===== src/rtl/mmcm_sim_multi.sv =====
// mmcm_sim_multi: cycle-based behavioural model of a multi-output clock manager.
// Derives NUM_OUT divided clocks from CLKIN1. Each channel has its own integer
// divide and phase offset. LOCKED rises after LOCK_CYCLES edges, and every
// output is held low until lock. This is a simulation model only.
// Optional feature: define MMCM_SIM_CE_OUT_EN to add the CLKOUT_CE port. It
// gives a one-cycle pulse per output period, at channel count zero.
module mmcm_sim_multi #(
  parameter int                     NUM_OUT     = 4,
  parameter logic [8*NUM_OUT-1:0]   DIVIDE_VEC  = {8'd8, 8'd6, 8'd4, 8'd2},
  parameter logic [8*NUM_OUT-1:0]   PHASE_VEC   = '0,
  parameter int                     LOCK_CYCLES = 16
) (
  input  logic               CLKIN1,
  input  logic               RST,
  input  logic               PWRDWN,
  output logic [NUM_OUT-1:0] CLKOUT,
`ifdef MMCM_SIM_CE_OUT_EN
  output logic [NUM_OUT-1:0] CLKOUT_CE,
`endif
  output logic               LOCKED
);

  // ---------------------------------------------------------------------------
  // Elaboration-time configuration checks
  // ---------------------------------------------------------------------------
  if (NUM_OUT < 1 || NUM_OUT > 8) begin : g_bad_num_out
    $fatal(1, "mmcm_sim_multi: NUM_OUT must be in 1..8");
  end

  if (LOCK_CYCLES < 1 || LOCK_CYCLES > 65535) begin : g_bad_lock
    $fatal(1, "mmcm_sim_multi: LOCK_CYCLES must be in 1..65535");
  end

  for (genvar c = 0; c < NUM_OUT; c++) begin : g_chk
    if (DIVIDE_VEC[8*c +: 8] < 8'd2) begin : g_bad_div
      $fatal(1, "mmcm_sim_multi: channel divide below 2");
    end
    if (PHASE_VEC[8*c +: 8] >= DIVIDE_VEC[8*c +: 8]) begin : g_bad_phase
      $fatal(1, "mmcm_sim_multi: channel phase not below its divide");
    end
  end

  // ---------------------------------------------------------------------------
  // Helpers
  // ---------------------------------------------------------------------------

  // Next value of a channel phase counter once locked: wrap at divide-1.
  function automatic logic [7:0] cnt_advance(input logic [7:0] cnt,
                                             input logic [7:0] last);
    logic [7:0] nxt;
    if (cnt == last) begin
      nxt = 8'd0;
    end else begin
      nxt = cnt + 8'd1;
    end
    return nxt;
  endfunction

  // Saturating increment of the lock counter.
  function automatic logic [15:0] lock_advance(input logic [15:0] cnt,
                                               input logic [15:0] tgt);
    logic [15:0] nxt;
    if (cnt >= tgt) begin
      nxt = tgt;
    end else begin
      nxt = cnt + 16'd1;
    end
    return nxt;
  endfunction

  // ---------------------------------------------------------------------------
  // Lock tracking
  // ---------------------------------------------------------------------------
  localparam logic [15:0] LOCK_TGT = LOCK_CYCLES[15:0];

  // RST and PWRDWN have the same effect, so they are merged into one reset.
  logic        rst_s;
  logic [15:0] lock_cnt_r;
  logic [15:0] lock_cnt_nxt_s;
  logic        locked_r;
  logic        locked_nxt_s;

  assign rst_s = RST | PWRDWN;

  // Next lock count. LOCKED rises on the same edge that the count reaches the target.
  always_comb begin
    lock_cnt_nxt_s = lock_advance(lock_cnt_r, LOCK_TGT);
    if (lock_cnt_nxt_s == LOCK_TGT) begin
      locked_nxt_s = 1'b1;
    end else begin
      locked_nxt_s = 1'b0;
    end
  end

  // Lock counter and registered LOCKED. Any reset restarts the full settle wait.
  always_ff @(posedge CLKIN1) begin
    if (rst_s) begin
      lock_cnt_r <= 16'd0;
      locked_r   <= 1'b0;
    end else begin
      lock_cnt_r <= lock_cnt_nxt_s;
      locked_r   <= locked_nxt_s;
    end
  end

  assign LOCKED = locked_r;

  // ---------------------------------------------------------------------------
  // Output channels
  // ---------------------------------------------------------------------------
  for (genvar i = 0; i < NUM_OUT; i++) begin : g_ch
    localparam logic [7:0] DIV_C  = DIVIDE_VEC[8*i +: 8];
    localparam logic [7:0] PH_C   = PHASE_VEC[8*i +: 8];
    localparam logic [7:0] LAST_C = DIV_C - 8'd1;
    localparam logic [7:0] HIGH_C = DIV_C >> 1;   // odd divides bias low

    logic [7:0] cnt_r;
    logic [7:0] cnt_nxt_s;
    logic       clk_r;
    logic       clk_nxt_s;
    logic       ce_r;
    logic       ce_nxt_s;

    // Counter next-state. It parks at the phase offset until lock, so all
    // channels start counting together from the LOCKED edge.
    always_comb begin
      if (locked_r) begin
        cnt_nxt_s = cnt_advance(cnt_r, LAST_C);
      end else begin
        cnt_nxt_s = PH_C;
      end
    end

    // Output levels are taken from the current register values. This makes the
    // first valid level appear one edge after LOCKED and avoids a runt pulse.
    always_comb begin
      if (locked_r) begin
        clk_nxt_s = (cnt_r < HIGH_C);
        ce_nxt_s  = (cnt_r == 8'd0);
      end else begin
        clk_nxt_s = 1'b0;
        ce_nxt_s  = 1'b0;
      end
    end

    // Channel registers. Reset reloads the phase offset and forces outputs low.
    always_ff @(posedge CLKIN1) begin
      if (rst_s) begin
        cnt_r <= PH_C;
        clk_r <= 1'b0;
        ce_r  <= 1'b0;
      end else begin
        cnt_r <= cnt_nxt_s;
        clk_r <= clk_nxt_s;
        ce_r  <= ce_nxt_s;
      end
    end

    assign CLKOUT[i] = clk_r;

`ifdef MMCM_SIM_CE_OUT_EN
    assign CLKOUT_CE[i] = ce_r;
`else
    // Without the CE port the enable register has no load and is trimmed away.
    logic ce_unused_s;
    assign ce_unused_s = ce_r;
`endif
  end

endmodule


===== config.mk =====
export PLATFORM = ihp-sg13g2
export DESIGN_NAME = mmcm_sim_multi
export DESIGN_NICKNAME = d
export VERILOG_FILES = /design/src/rtl/mmcm_sim_multi.sv
export SDC_FILE = /design/constraint.sdc
export NUM_CORES = 1
export LEC_CHECK = 0
export BUFFER_PORTS_ARGS = -buffer_cell sg13g2_buf_1
export CAP_MARGIN = 20
export CORE_MARGIN = 25
export CORE_UTILIZATION = 58
export CTS_CLUSTER_DIAMETER = 60
export DETAILED_ROUTE_END_ITERATION = 8
export PLACE_DENSITY = 0.88
export SYNTH_ARGS = -nofsm -noshare
export SYNTH_HDL_FRONTEND = slang
export SYNTH_SLANG_ARGS = --single-unit

===== constraint.sdc =====
create_clock -name CLKIN1 -period 1.3 [get_ports CLKIN1]
set_clock_uncertainty 0.15 [all_clocks]
set_input_delay 0.26 -clock CLKIN1 [delete_from_list [all_inputs] [get_ports CLKIN1]]
set_output_delay 0.26 -clock CLKIN1 [all_outputs]
set_load 0.05 [all_outputs]

### After elaboration in Yosys (flattened, before gate mapping)

Index checks and enable logic that the tools add are counted.

* input port bits: 3
* output and inout bits: 5
* logic and storage cells: 34
* register bits after elaboration: 53

* add/subtract/negate cells: 5
* reduce and logical (&&, ||, !) cells: 5
* equality and inequality tests: 5
* muxes and demuxes: 2
* bitwise gates (word level): 2
* magnitude comparators: 5

Operators with widths (number)
* $add A8 B1 Y8 const B: 4
* $add A16 B1 Y16 const B: 1
* $eq A16 B5 Y1 const B: 1
* $eq A8 B3 Y1 const B: 2
* $ge A16 B5 Y1 const B: 1
* $lt A8 B2 Y1 const B: 2
* $mux W16: 1
* $reduce_or A3 Y1: 4
* $eq A8 B1 Y1 const B: 1
* $eq A8 B2 Y1 const B: 1
* $lt A8 B1 Y1 const B: 1
* $lt A8 B3 Y1 const B: 1
* $reduce_or A2 Y1: 1
* $mux W1: 1
* $not A1 Y1: 1
* $or A1 B1 Y1: 1

### Longest topological paths before layout

Gate-level depths: netlist of run 1.

* depth after elaboration: 4
* gate-level depth with buffers: 5
* gate-level depth less buffers: 3

### Least setup slack after synthesis of run 1

Ideal clock, no wire load.

* path kind: register -> register
* start point: register lock_cnt_r[4] (netlist name)
* end point: register g_ch[2].cnt_r[1]
* library setup time: 130 ps
* path slack: 292 ps
* arrival time: 728 ps
* buffers on the path: 1
* data required time: 1020 ps
* stages on the path, launching flop included: 4
* clock period less this slack: 1008 ps
* path through: dfrbpq_1 > nand2_2 > buf_1 > nor3_1

RTL lines
* to (signal assigned): line 153 `cnt_r <= cnt_nxt_s;`
* to (decl): line 117 `logic [7:0] cnt_r;`

### Final worst setup path of run 1

* start point: register g_ch[2].cnt_r[1]
* end point: register g_ch[2].cnt_r[6]

* cells in the longest elaborated chain, start to end: 2
* elaborated cells between the ends (all ways): 3
* classes of those cells: add/sub (1); eq/ne (1); reduce/logical (1)

RTL lines
* branches (longest 2 deep; another with $add A8 B1 Y8)

Parallel ways; which one is timed is not known.
A chain may end at the register's enable or synchronous reset.

==> flow_summary.yaml, run 1 <==
outcome:
  status: "finished, final reports clean"
detailed_routing:
  drt-vias-per-instance: 5.62
  num_vias: 1427
  route.detailed.drc: 0
  drtAntennaViolNets: 0
  wl_per_cell_um: 18.7
  drt_wl_total_mm: 4.74
  initialDrtViolationCount: 114
  drtPass1Iterations: 4
timing:
  slew_violations: 0
  drv_fanout: 0
  finalCritPeriodShare_pct: 93.6
  clock.fmax_mhz: 822
  worst_pin_slew_ps: 375
  maxSlewHeadroom_pct: 85.0
  setup_total_negative_slack_ps: 0
  hold_slack_ps: 138
  setup_viol: 0
  fin_crit_ps: 1220
  final_hold_viol_count: 0
  rsz0062_at_grt: "false"
synth:
  yosysWarnings: 1
  synth_area_leaders: "dfrbpq_1, a221oi_1, or3_1, xnor2_1, o21ai_1"
  synth_cell_types: 30
  ys_seq_area_share_pct: 55.9
  postSynthCellCount: 192
  synth_top_area_cell: "dfrbpq_1"
  synth_seq_cells: 41
  syn-cell-area_um2: 3590
  synth_top_flop_cell: "dfrbpq_1"
  syn_avg_cell_area_um2: 18.7
  synth_top_area_share_pct: 55.9
global_routing:
  track_usage_pct: 4.42
  grt_pass1_wl_mm: 8.16
  grt-ovfl-total: 0
  grt_pass1_vias: 1464
  grt_max_degree: 9
  grt_antenna_before_repair: 0
critical_path:
  critPathLaunch: "g_ch[2].cnt_r[1]$_SDFF_PP0_"
  crit_chain: "nand4_1 > or3_1 > a221oi_1"
  worstSetupEndpointType: "flip-flop"
  arrival_ps: 1140
  start_kind: "flip-flop"
  cp_max_fo: 7
  reg2reg_from: "g_ch[2].cnt_r[1]$_SDFF_PP0_"
  cp_top_family: "simple AND/OR/NAND/NOR gates"
  rrSetupSlack_ps: 80
  crit_buf_inv: 0
  slowest_stage: "nand4_1"
  crit_end: "g_ch[2].cnt_r[6]$_SDFF_PP0_"
  r2r_end: "g_ch[2].cnt_r[6]$_SDFF_PP0_"
  worst-setup-path-type: "flip-flop to flip-flop"
  path_depth: 3
  worst_ep_required_time_ps: 1230
  r2r_cells: 3
  cp_slowest_stage_delay_ps: 310
clock_network:
  cts-root-buf: "buf_4"
  postCtsSetupBuffers: 0
  clk_latency_ps: 220
  ctsResizeCount: 0
  cts_tree: "done"
  numCtsBuffers: 9
  clk_path_buf_depth: 2
  hold_buffers: 0
  cts_sinks: 41
  htreeDepth: 3
  clk_pin_slew_ps: 40
power_and_ir_drop:
  peakVddDrop_mv: 4.15
  p_leak_nw: 130
  powerDensity_nw_per_um2: 562
final_layout:
  fillers: 277
  fin_util_pct: 68.7
  layout-drive-gt1-share_pct: 5.12
  areaGrowthSynthToFinish_pct: 13.2
  multi_input_area_um2: 1410
  fin_cells: 254
  nets: 252
  seqCellArea_um2: 2010
  diodes: 0
floorplan:
  initial_core_util_pct: 60.7
  row_count: 20
  die_y_um: 129
  dieWidth_um: 129
  io_pins: 8
  fp.dieArea_um2: 16600
  tap_cells: 0
  core_area_um2: 5910
place:
  numPortBuffers: 7
  dp_hpwl_mm: 3.54
  place_inst: 238
  gp_congestion: 0.461
hold_path:
  hold_class: "input pin to flip-flop"
run:
  cap_violations: 0
[area by class of cell]
type,instances,area share (%)
clock buffers,9,3.21
clock inverters,7,0.937
inverters,8,1.07
multi-input cells,129,34.6
flip-flops and latches,41,49.4
tie cells,41,7.32
repair buffers,19,3.39
[placed cells by master, fill, tap and decap left out, drive strengths merged]
cell     n
a21oi    1
and4     3
or2      3
dfrbpq  41
or4      2
tiehi   41
xor2     7
inv     15
nand3    8
nor2    17
or3     13
a221oi  13
o21ai   13
and3     1
buf     28
xnor2   11
nand2   11
nand2b   3
nor4     5
nor2b    1
nand4    4
nor3    11
and2     2
[metal layers]
metal   part of all wire (%)  wire (um)  vias up  GRT usage [%]
Metal5                     0          0        -              0
Metal2                    58       2760      612           12.0
Metal1                     -          -      795              -
Metal3                    40       1910       20           6.32
Metal4                   1.5         73        0              0
[synth_stat cells, types with 2 or more instances]
| cell type | n |
|---|---|
| dfrbpq_1 | 41 |
| nor2_1 | 16 |
| a221oi_1 | 13 |
| o21ai_1 | 13 |
| or3_1 | 13 |
| xnor2_1 | 11 |
| nand2_1 | 10 |
| nor3_1 | 10 |
| buf_1 | 8 |
| inv_1 | 8 |
| nand3_1 | 8 |
| xor2_1 | 7 |
| nand4_1 | 4 |
| nor4_1 | 4 |
| and4_1 | 3 |
| buf_2 | 3 |
| nand2b_1 | 3 |
| or2_1 | 3 |
| and2_1 | 2 |
| or4_1 | 2 |
[worst reg2reg max path: cells and delay by family (launching register included)]
| kind | cells | stage delay, ps |
|---|---|---|
| and+or+nand+nor | 2 | 530 |
| DFF | 1 | 250 |
| AOI/OAI and AO/OA | 1 | 140 |
[kinds of logic after synthesis]
group                  after synthesis  synth area share, %
AND/OR/NAND/NOR                     84                 23.1
flip-flops                          41                 55.9
AO/OA/AOI/OAI                       27                 8.79
buffers and inverters               21                 4.65
XOR/XNOR                            18                 7.28
other                                1                0.202
[worst min path at each step]
stage	startpoint	endpoint	slack [ps]	cells past startpoint
detailed placement	lock_cnt_r[0]$_SDFF_PP0_	lock_cnt_r[0]$_SDFF_PP0_	150	1
CTS	PWRDWN	g_ch[0].cnt_r[7]$_SDFF_PP0_	140	4
finish	PWRDWN	g_ch[0].cnt_r[7]$_SDFF_PP0_	140	4
global route	PWRDWN	g_ch[0].cnt_r[7]$_SDFF_PP0_	150	4
global placement	lock_cnt_r[0]$_SDFF_PP0_	lock_cnt_r[0]$_SDFF_PP0_	130	1
floorplan	lock_cnt_r[0]$_SDFF_PP0_	lock_cnt_r[0]$_SDFF_PP0_	120	1
[flip-flops by register name, summed over array words and instances, names as in the netlist]
signal and cells:
g_ch.cnt_r 32, lock_cnt_r 5, g_ch.clk_r 4
[metrics by stage]
step / power [mW] / setup WS (ps) / instance area (um2)
finish: 2.28 / 83.7 / 4060
global route: 2.35 / 22.2 / 4060
CTS: 2.30 / 93.4 / 4060
detailed placement: 1.75 / 109 / 3900
global placement: 1.75 / 180 / 3900
floorplan: 1.74 / 292 / 3880
[where the power goes]
group / switching (mW) / total [mW] / internal [mW]
Clock: 0.286 / 0.556 / 0.270
Combinational: 0.0183 / 0.0216 / 0.00331
Sequential: 0.00184 / 1.71 / 1.70
Total: 0.306 / 2.28 / 1.98
No activity file was read; power rests on OpenSTA's default activity.
==> run 2: changes to the inputs <==
CORE_UTILIZATION = 30   (was 58)
PLACE_DENSITY = 0.54   (was 0.88)
clock period = 1.5 ns   (was 1.3 ns; I/O delays follow)
==> run 2 against run 1 <==
Compared with the run above: critical path depth unchanged; worst setup slack better by 200 ps; first-iteration DRC count is 40% lower; routed wire length increased by 0.55%; maximum frequency up 0.38%; largest cell class unchanged; register-to-register slack improved by 200 ps; count of clock-buffer cells in the layout did not move; non-clock buffer count down 2; cell count is 0.79% lower.
==> flow_summary.yaml, run 2 (same netlist as run 1, synthesis figures left out) <==
outcome:
  status: "finished, final reports clean"
place:
  gp_congestion: 0.461
  dpl_cell_area_um2: 3880
  dp_hpwl_mm: 3.41
  numPortBuffers: 7
global_routing:
  grt_max_degree: 9
  track_usage_pct: 2.81
  grt_antenna_before_repair: 0
  grt-ovfl-total: 0
  grt_pass1_wl_mm: 8.18
  grt_pass1_vias: 1465
final_layout:
  diodes: 0
  fin_util_pct: 35.1
  largest-register: "g_ch.cnt_r"
  reg.largest.list: "g_ch.cnt_r x32, lock_cnt_r x5, g_ch.clk_r x4"
  layout-drive-gt1-share_pct: 5.16
  largest_reg_flops: 32
  nets: 250
  postLayoutCellArea_um2: 4050
  areaGrowthSynthToFinish_pct: 12.8
  final_cell_mix: "dfrbpq_1, tiehi, buf_1"
timing:
  rsz0062_at_grt: "false"
  maxSlewHeadroom_pct: 86.0
  final_hold_viol_count: 0
  drv_fanout: 0
  slew_violations: 0
  setup_total_negative_slack_ps: 0
  worst_pin_slew_ps: 352
  hold_slack_ps: 141
  fin_crit_ps: 1210
  setup_viol: 0
  finalCritPeriodShare_pct: 80.8
  clock.fmax_mhz: 825
clock_network:
  htreeDepth: 3
  clk_path_buf_depth: 2
  cts_tree: "done"
  ctsResizeCount: 0
  clk_pin_slew_ps: 50
  cts-root-buf: "buf_4"
  hold_buffers: 0
  postCtsSetupBuffers: 0
  numCtsBuffers: 9
  cts_sinks: 41
  clk_latency_ps: 230
hold_path:
  hold_class: "input pin to flip-flop"
  min_path_cells: 3
floorplan:
  dieWidth_um: 159
  io_pins: 8
  initial_core_util_pct: 31.1
  die_y_um: 159
  core_area_um2: 11500
  tap_cells: 0
  fp.dieArea_um2: 25400
  row_count: 28
detailed_routing:
  route.detailed.drc: 0
  drt-vias-per-instance: 5.67
  num_vias: 1428
  drtAntennaViolNets: 0
  drt_wl_total_mm: 4.77
  drtPass1Iterations: 4
  wl_per_cell_um: 18.9
  initialDrtViolationCount: 68
run:
  cap_violations: 0
critical_path:
  worstSetupEndpointType: "flip-flop"
  r2r_cells: 3
  rrSetupSlack_ps: 290
  slowest_stage: "nand4_1"
  cp_max_fo: 6
  crit_buf_inv: 0
  crit_chain: "nand4_1 > or3_1 > a221oi_1"
  arrival_ps: 1150
  path_depth: 3
  start_kind: "flip-flop"
  worst-setup-path-type: "flip-flop to flip-flop"
  worst_ep_required_time_ps: 1440
  cp_top_family: "simple AND/OR/NAND/NOR gates"
  cp_slowest_stage_delay_ps: 320
power_and_ir_drop:
  powerDensity_nw_per_um2: 491
  peakVddDrop_mv: 3.27
  p_leak_nw: 479
-- run 2: per-layer routing --
layer / routed length, um / GRT usage, %
Metal2: 2530 / 7.01
Metal4: 86 / 0
Metal5: 0 / 0
Metal3: 2150 / 4.50
-- run 2: area by class of cell --
cell class / count / area [um2]
Fill cell: 734 / 7480
Timing Repair Buffer: 17 / 123
Tie cell: 41 / 298
Multi-Input combinational cell: 129 / 1410
Inverter: 8 / 43.5
Clock buffer: 9 / 131
Sequential cell: 41 / 2010
Clock inverter: 7 / 38.1
-- run 2: through the flow --
| stage | worst slack [ps] | instances | power (mW) |
|---|---|---|---|
| CTS | 294 | 252 | 2.01 |
| detailed placement | 264 | 236 | 1.51 |
| floorplan | 477 | 232 | 1.51 |
| global route | 157 | 252 | 2.06 |
| finish | 288 | 252 | 1.99 |
| global placement | 272 | 236 | 1.51 |
-- run 2: report_power, final --
| part | internal [mW] | switching [mW] |
|---|---|---|
| clock | 0.234 | 0.257 |
| combinational | 0.00250 | 0.0147 |
| sequential | 1.48 | 0.00142 |
-- run 2: final timing paths --
path,from,to
hold reg to reg,lock_cnt_r[0]$_SDFF_PP0_,lock_cnt_r[0]$_SDFF_PP0_
hold / removal,PWRDWN,lock_cnt_r[4]$_SDFF_PP0_
setup reg to reg,g_ch[1].cnt_r[2]$_SDFF_PP0_,g_ch[1].cnt_r[7]$_SDFF_PP0_
setup / recovery,g_ch[1].cnt_r[2]$_SDFF_PP0_,g_ch[1].cnt_r[7]$_SDFF_PP0_
-- run 2: worst register-to-register path, stage by stage (launching register included) --
cell,delay [ps]
dfrbpq_1,260
nand4_1,320
or3_1,220
a221oi_1,140
==> run 3: changes to the inputs <==
ABC_AREA = 1   (was default)
PLACE_DENSITY = 0.55   (was 0.54)
clock period = 1.2 ns   (was 1.5 ns; I/O delays follow)
==> run 3 against run 2 <==
Compared with the run above: register-to-register slack worse by 210 ps; cell count is 9.1% higher; maximum frequency is 8.0% higher; total power is 25% higher; non-clock buffer count is 2 higher; area after synthesis is 6.0% lower; critical path depth is 3 higher; clock power is 26% higher; critical endpoint is now g_ch[3].cnt_r[5]$_SDFF_PP0_; largest cell class unchanged; highest routed layer unchanged.
==> flow_summary.yaml, run 3 <==
clock_network:
  clk_pin_slew_ps: 40
  cts_tree: "done"
  numCtsBuffers: 9
  clk_latency_ps: 230
  hold_buffers: 0
  cts_sinks: 41
  ctsResizeCount: 0
  htreeDepth: 3
  clk_path_buf_depth: 2
  cts-root-buf: "buf_4"
  postCtsSetupBuffers: 0
outcome:
  status: "finished, final reports clean"
synth:
  postSynthCellCount: 204
  synth-simple-area-share_pct: 30.3
  syn-cell-area_um2: 3370
  synth_comb_area_leader: "simple AND/OR/NAND/NOR gates"
  synth_seq_cells: 41
  muxShareOfSynthArea_pct: 0
  synth-compound-area-share_pct: 2.31
  synth_area_leaders: "dfrbpq_1, nor2_1, nor3_1, nand2_1, inv_1"
  ys_seq_area_share_pct: 59.5
  synth_top_area_cell: "dfrbpq_1"
  yosysMostFrequentCell: "dfrbpq_1"
  synth_top_flop_cell: "dfrbpq_1"
  syn_avg_cell_area_um2: 16.5
  synth_cell_types: 24
  synthXorXnorAreaFrac_pct: 2.15
  yosysWarnings: 1
  ys_top_cells_by_count: "dfrbpq_1, nor2_1, inv_1, nor3_1, nand2_1"
  synth_top_area_share_pct: 59.5
timing:
  rsz0062_at_grt: "false"
  hold_slack_ps: 66.4
  setup_viol: 0
  worst_pin_slew_ps: 257
  setup_total_negative_slack_ps: 0
  drv_fanout: 0
  finalCritPeriodShare_pct: 93.5
  clock.fmax_mhz: 891
  fin_crit_ps: 1120
  maxSlewHeadroom_pct: 89.7
  layout_setup_ws_ps: 78.2
  final_hold_viol_count: 0
  slew_violations: 0
detailed_routing:
  route.detailed.drc: 0
  drtAntennaViolNets: 0
  drtPass1Iterations: 4
  drt_wl_total_mm: 4.40
  num_vias: 1364
  drt-vias-per-instance: 4.96
  initialDrtViolationCount: 56
  wl_per_cell_um: 16.0
power_and_ir_drop:
  pwr-share-comb_pct: 0.8
  netSwitchingPower_mw: 0.343
  powerDensity_nw_per_um2: 629
  clock_power_share_pct: 24.9
  swShare_pct: 13.8
  internal_power_mw: 2.14
  finalPower_mw: 2.49
  seqPwrFrac_pct: 74.3
  p_leak_nw: 432
  peakVddDrop_mv: 5.59
global_routing:
  track_usage_pct: 2.73
  metal4_usage_pct: 0
  grt.busiest_layer: "Metal2"
  grt_max_degree: 9
  grt_pass1_wl_mm: 7.21
  grt_antenna_before_repair: 0
  gr-usage-metal2_pct: 6.47
  gr-usage-metal3_pct: 4.64
  grt_pass1_vias: 1344
  grt-ovfl-total: 0
critical_path:
  worst_ep_required_time_ps: 1150
  cp_max_fo: 4
  start_kind: "flip-flop"
  r2r_end: "g_ch[3].cnt_r[5]$_SDFF_PP0_"
  rrSetupSlack_ps: 80
  worst-setup-path-type: "flip-flop to flip-flop"
  worstSetupEndpointType: "flip-flop"
  reg2reg_from: "g_ch[3].cnt_r[0]$_SDFF_PP0_"
  arrival_ps: 1080
  r2r_cells: 6
final_layout:
  largest-register: "g_ch.cnt_r"
  reg.largest.list: "g_ch.cnt_r x32, lock_cnt_r x5, g_ch.clk_r x4"
  fillers: 717
  largest_reg_flops: 32
  diodes: 0
  final_cell_mix: "dfrbpq_1, tiehi, nor2_1"
  areaGrowthSynthToFinish_pct: 17.2
  layout-drive-gt1-share_pct: 8.73
  postLayoutCellArea_um2: 3950
  nets: 273
hold_path:
  hold_class: "input pin to flip-flop"
  holdPathEnd: "lock_cnt_r[4]$_SDFF_PP0_"
  hold_start: "PWRDWN"
  min_path_cells: 4
run:
  cap_violations: 0
place:
  numPortBuffers: 7
  dpl_cell_area_um2: 3750
  dp_hpwl_mm: 3.13
  post-place-ws_ps: -1.65
  gp_congestion: 0.473
floorplan:
  die_y_um: 156
  initial_core_util_pct: 31.3
  dieWidth_um: 156
  row_count: 27
  fp.dieArea_um2: 24400
  core_area_um2: 10800
  tap_cells: 0
  io_pins: 8
## run 3: cell count changes after synthesis, sizes merged, moves of 4 or more
cell / delta
o21ai: -10
a21oi: +4
or3: -13
xor2: -6
a221oi: -13
nor2: +24
nand2: +9
xnor2: -7
inv: +20
nor3: +14
nor2b: +5
buf: -9
## run 3: area by class of cell
cell class              instances  area, um2  share of cell area (%)
clock buffers                   9        131                    3.30
clock inverters                 7       38.1                   0.964
inverters                      28        158                    3.99
multi-input cells             130       1170                    29.6
flip-flops and latches         41       2010                    50.8
tie cells                      41        298                    7.53
repair buffers                 19        149                    3.76
## run 3: stage by stage
stage,util [%],instances
floorplan,-,244
global placement,34.8,255
detailed placement,34.8,255
CTS,36.4,271
global route,36.7,275
finish,36.7,275
## run 3: worst max-delay path, cell delays in order, from the launching register on
cell	delay (ps)
dfrbpq_1	220
nand3_1	150
buf_1	130
nor2_1	90
a21oi_2	100
inv_1	100
nor3_1	60
## run 3: how the worst max path moves through the flow
stage | start | depth (start not counted) | slack, ps | end
5_1_grt | g_ch[2].cnt_r[2]$_SDFF_PP0_ | 5 | 4 | g_ch[2].cnt_r[7]$_SDFF_PP0_
6_report | g_ch[3].cnt_r[0]$_SDFF_PP0_ | 6 | 80 | g_ch[3].cnt_r[5]$_SDFF_PP0_
4_1_cts | g_ch[3].cnt_r[0]$_SDFF_PP0_ | 6 | 80 | g_ch[3].cnt_r[5]$_SDFF_PP0_
3_3_place_gp | RST | 8 | 5 | g_ch[3].cnt_r[5]$_SDFF_PP0_
3_5_place_dp | RST | 8 | -2 | g_ch[2].cnt_r[1]$_SDFF_PP0_
2_1_floorplan | lock_cnt_r[4]$_SDFF_PP0_ | 6 | 110 | g_ch[3].cnt_r[4]$_SDFF_PP0_
## run 3: logic make-up after synthesis
family / count (synthesis)
and+or+nand+nor: 117
DFF: 41
other: 1
AOI/OAI and AO/OA: 8
buffers and inverters: 32
xor gates and xnor gates: 5
## run 3: power groups by stage
stage | combinational (mW) | sequential (mW) | clock (mW)
2_1_floorplan | 0.0161 | 1.87 | 0
3_3_place_gp | 0.0188 | 1.87 | 0
3_5_place_dp | 0.0190 | 1.87 | 0
4_1_cts | 0.0190 | 1.85 | 0.652
5_1_grt | 0.0246 | 1.84 | 0.714
6_report | 0.0207 | 1.85 | 0.618
## run 3: routing by layer
metal   wire (um)  share of wire, %
Metal2       2450                56
Metal3       1900                43
Metal4         48               1.1
Metal5          0                 0
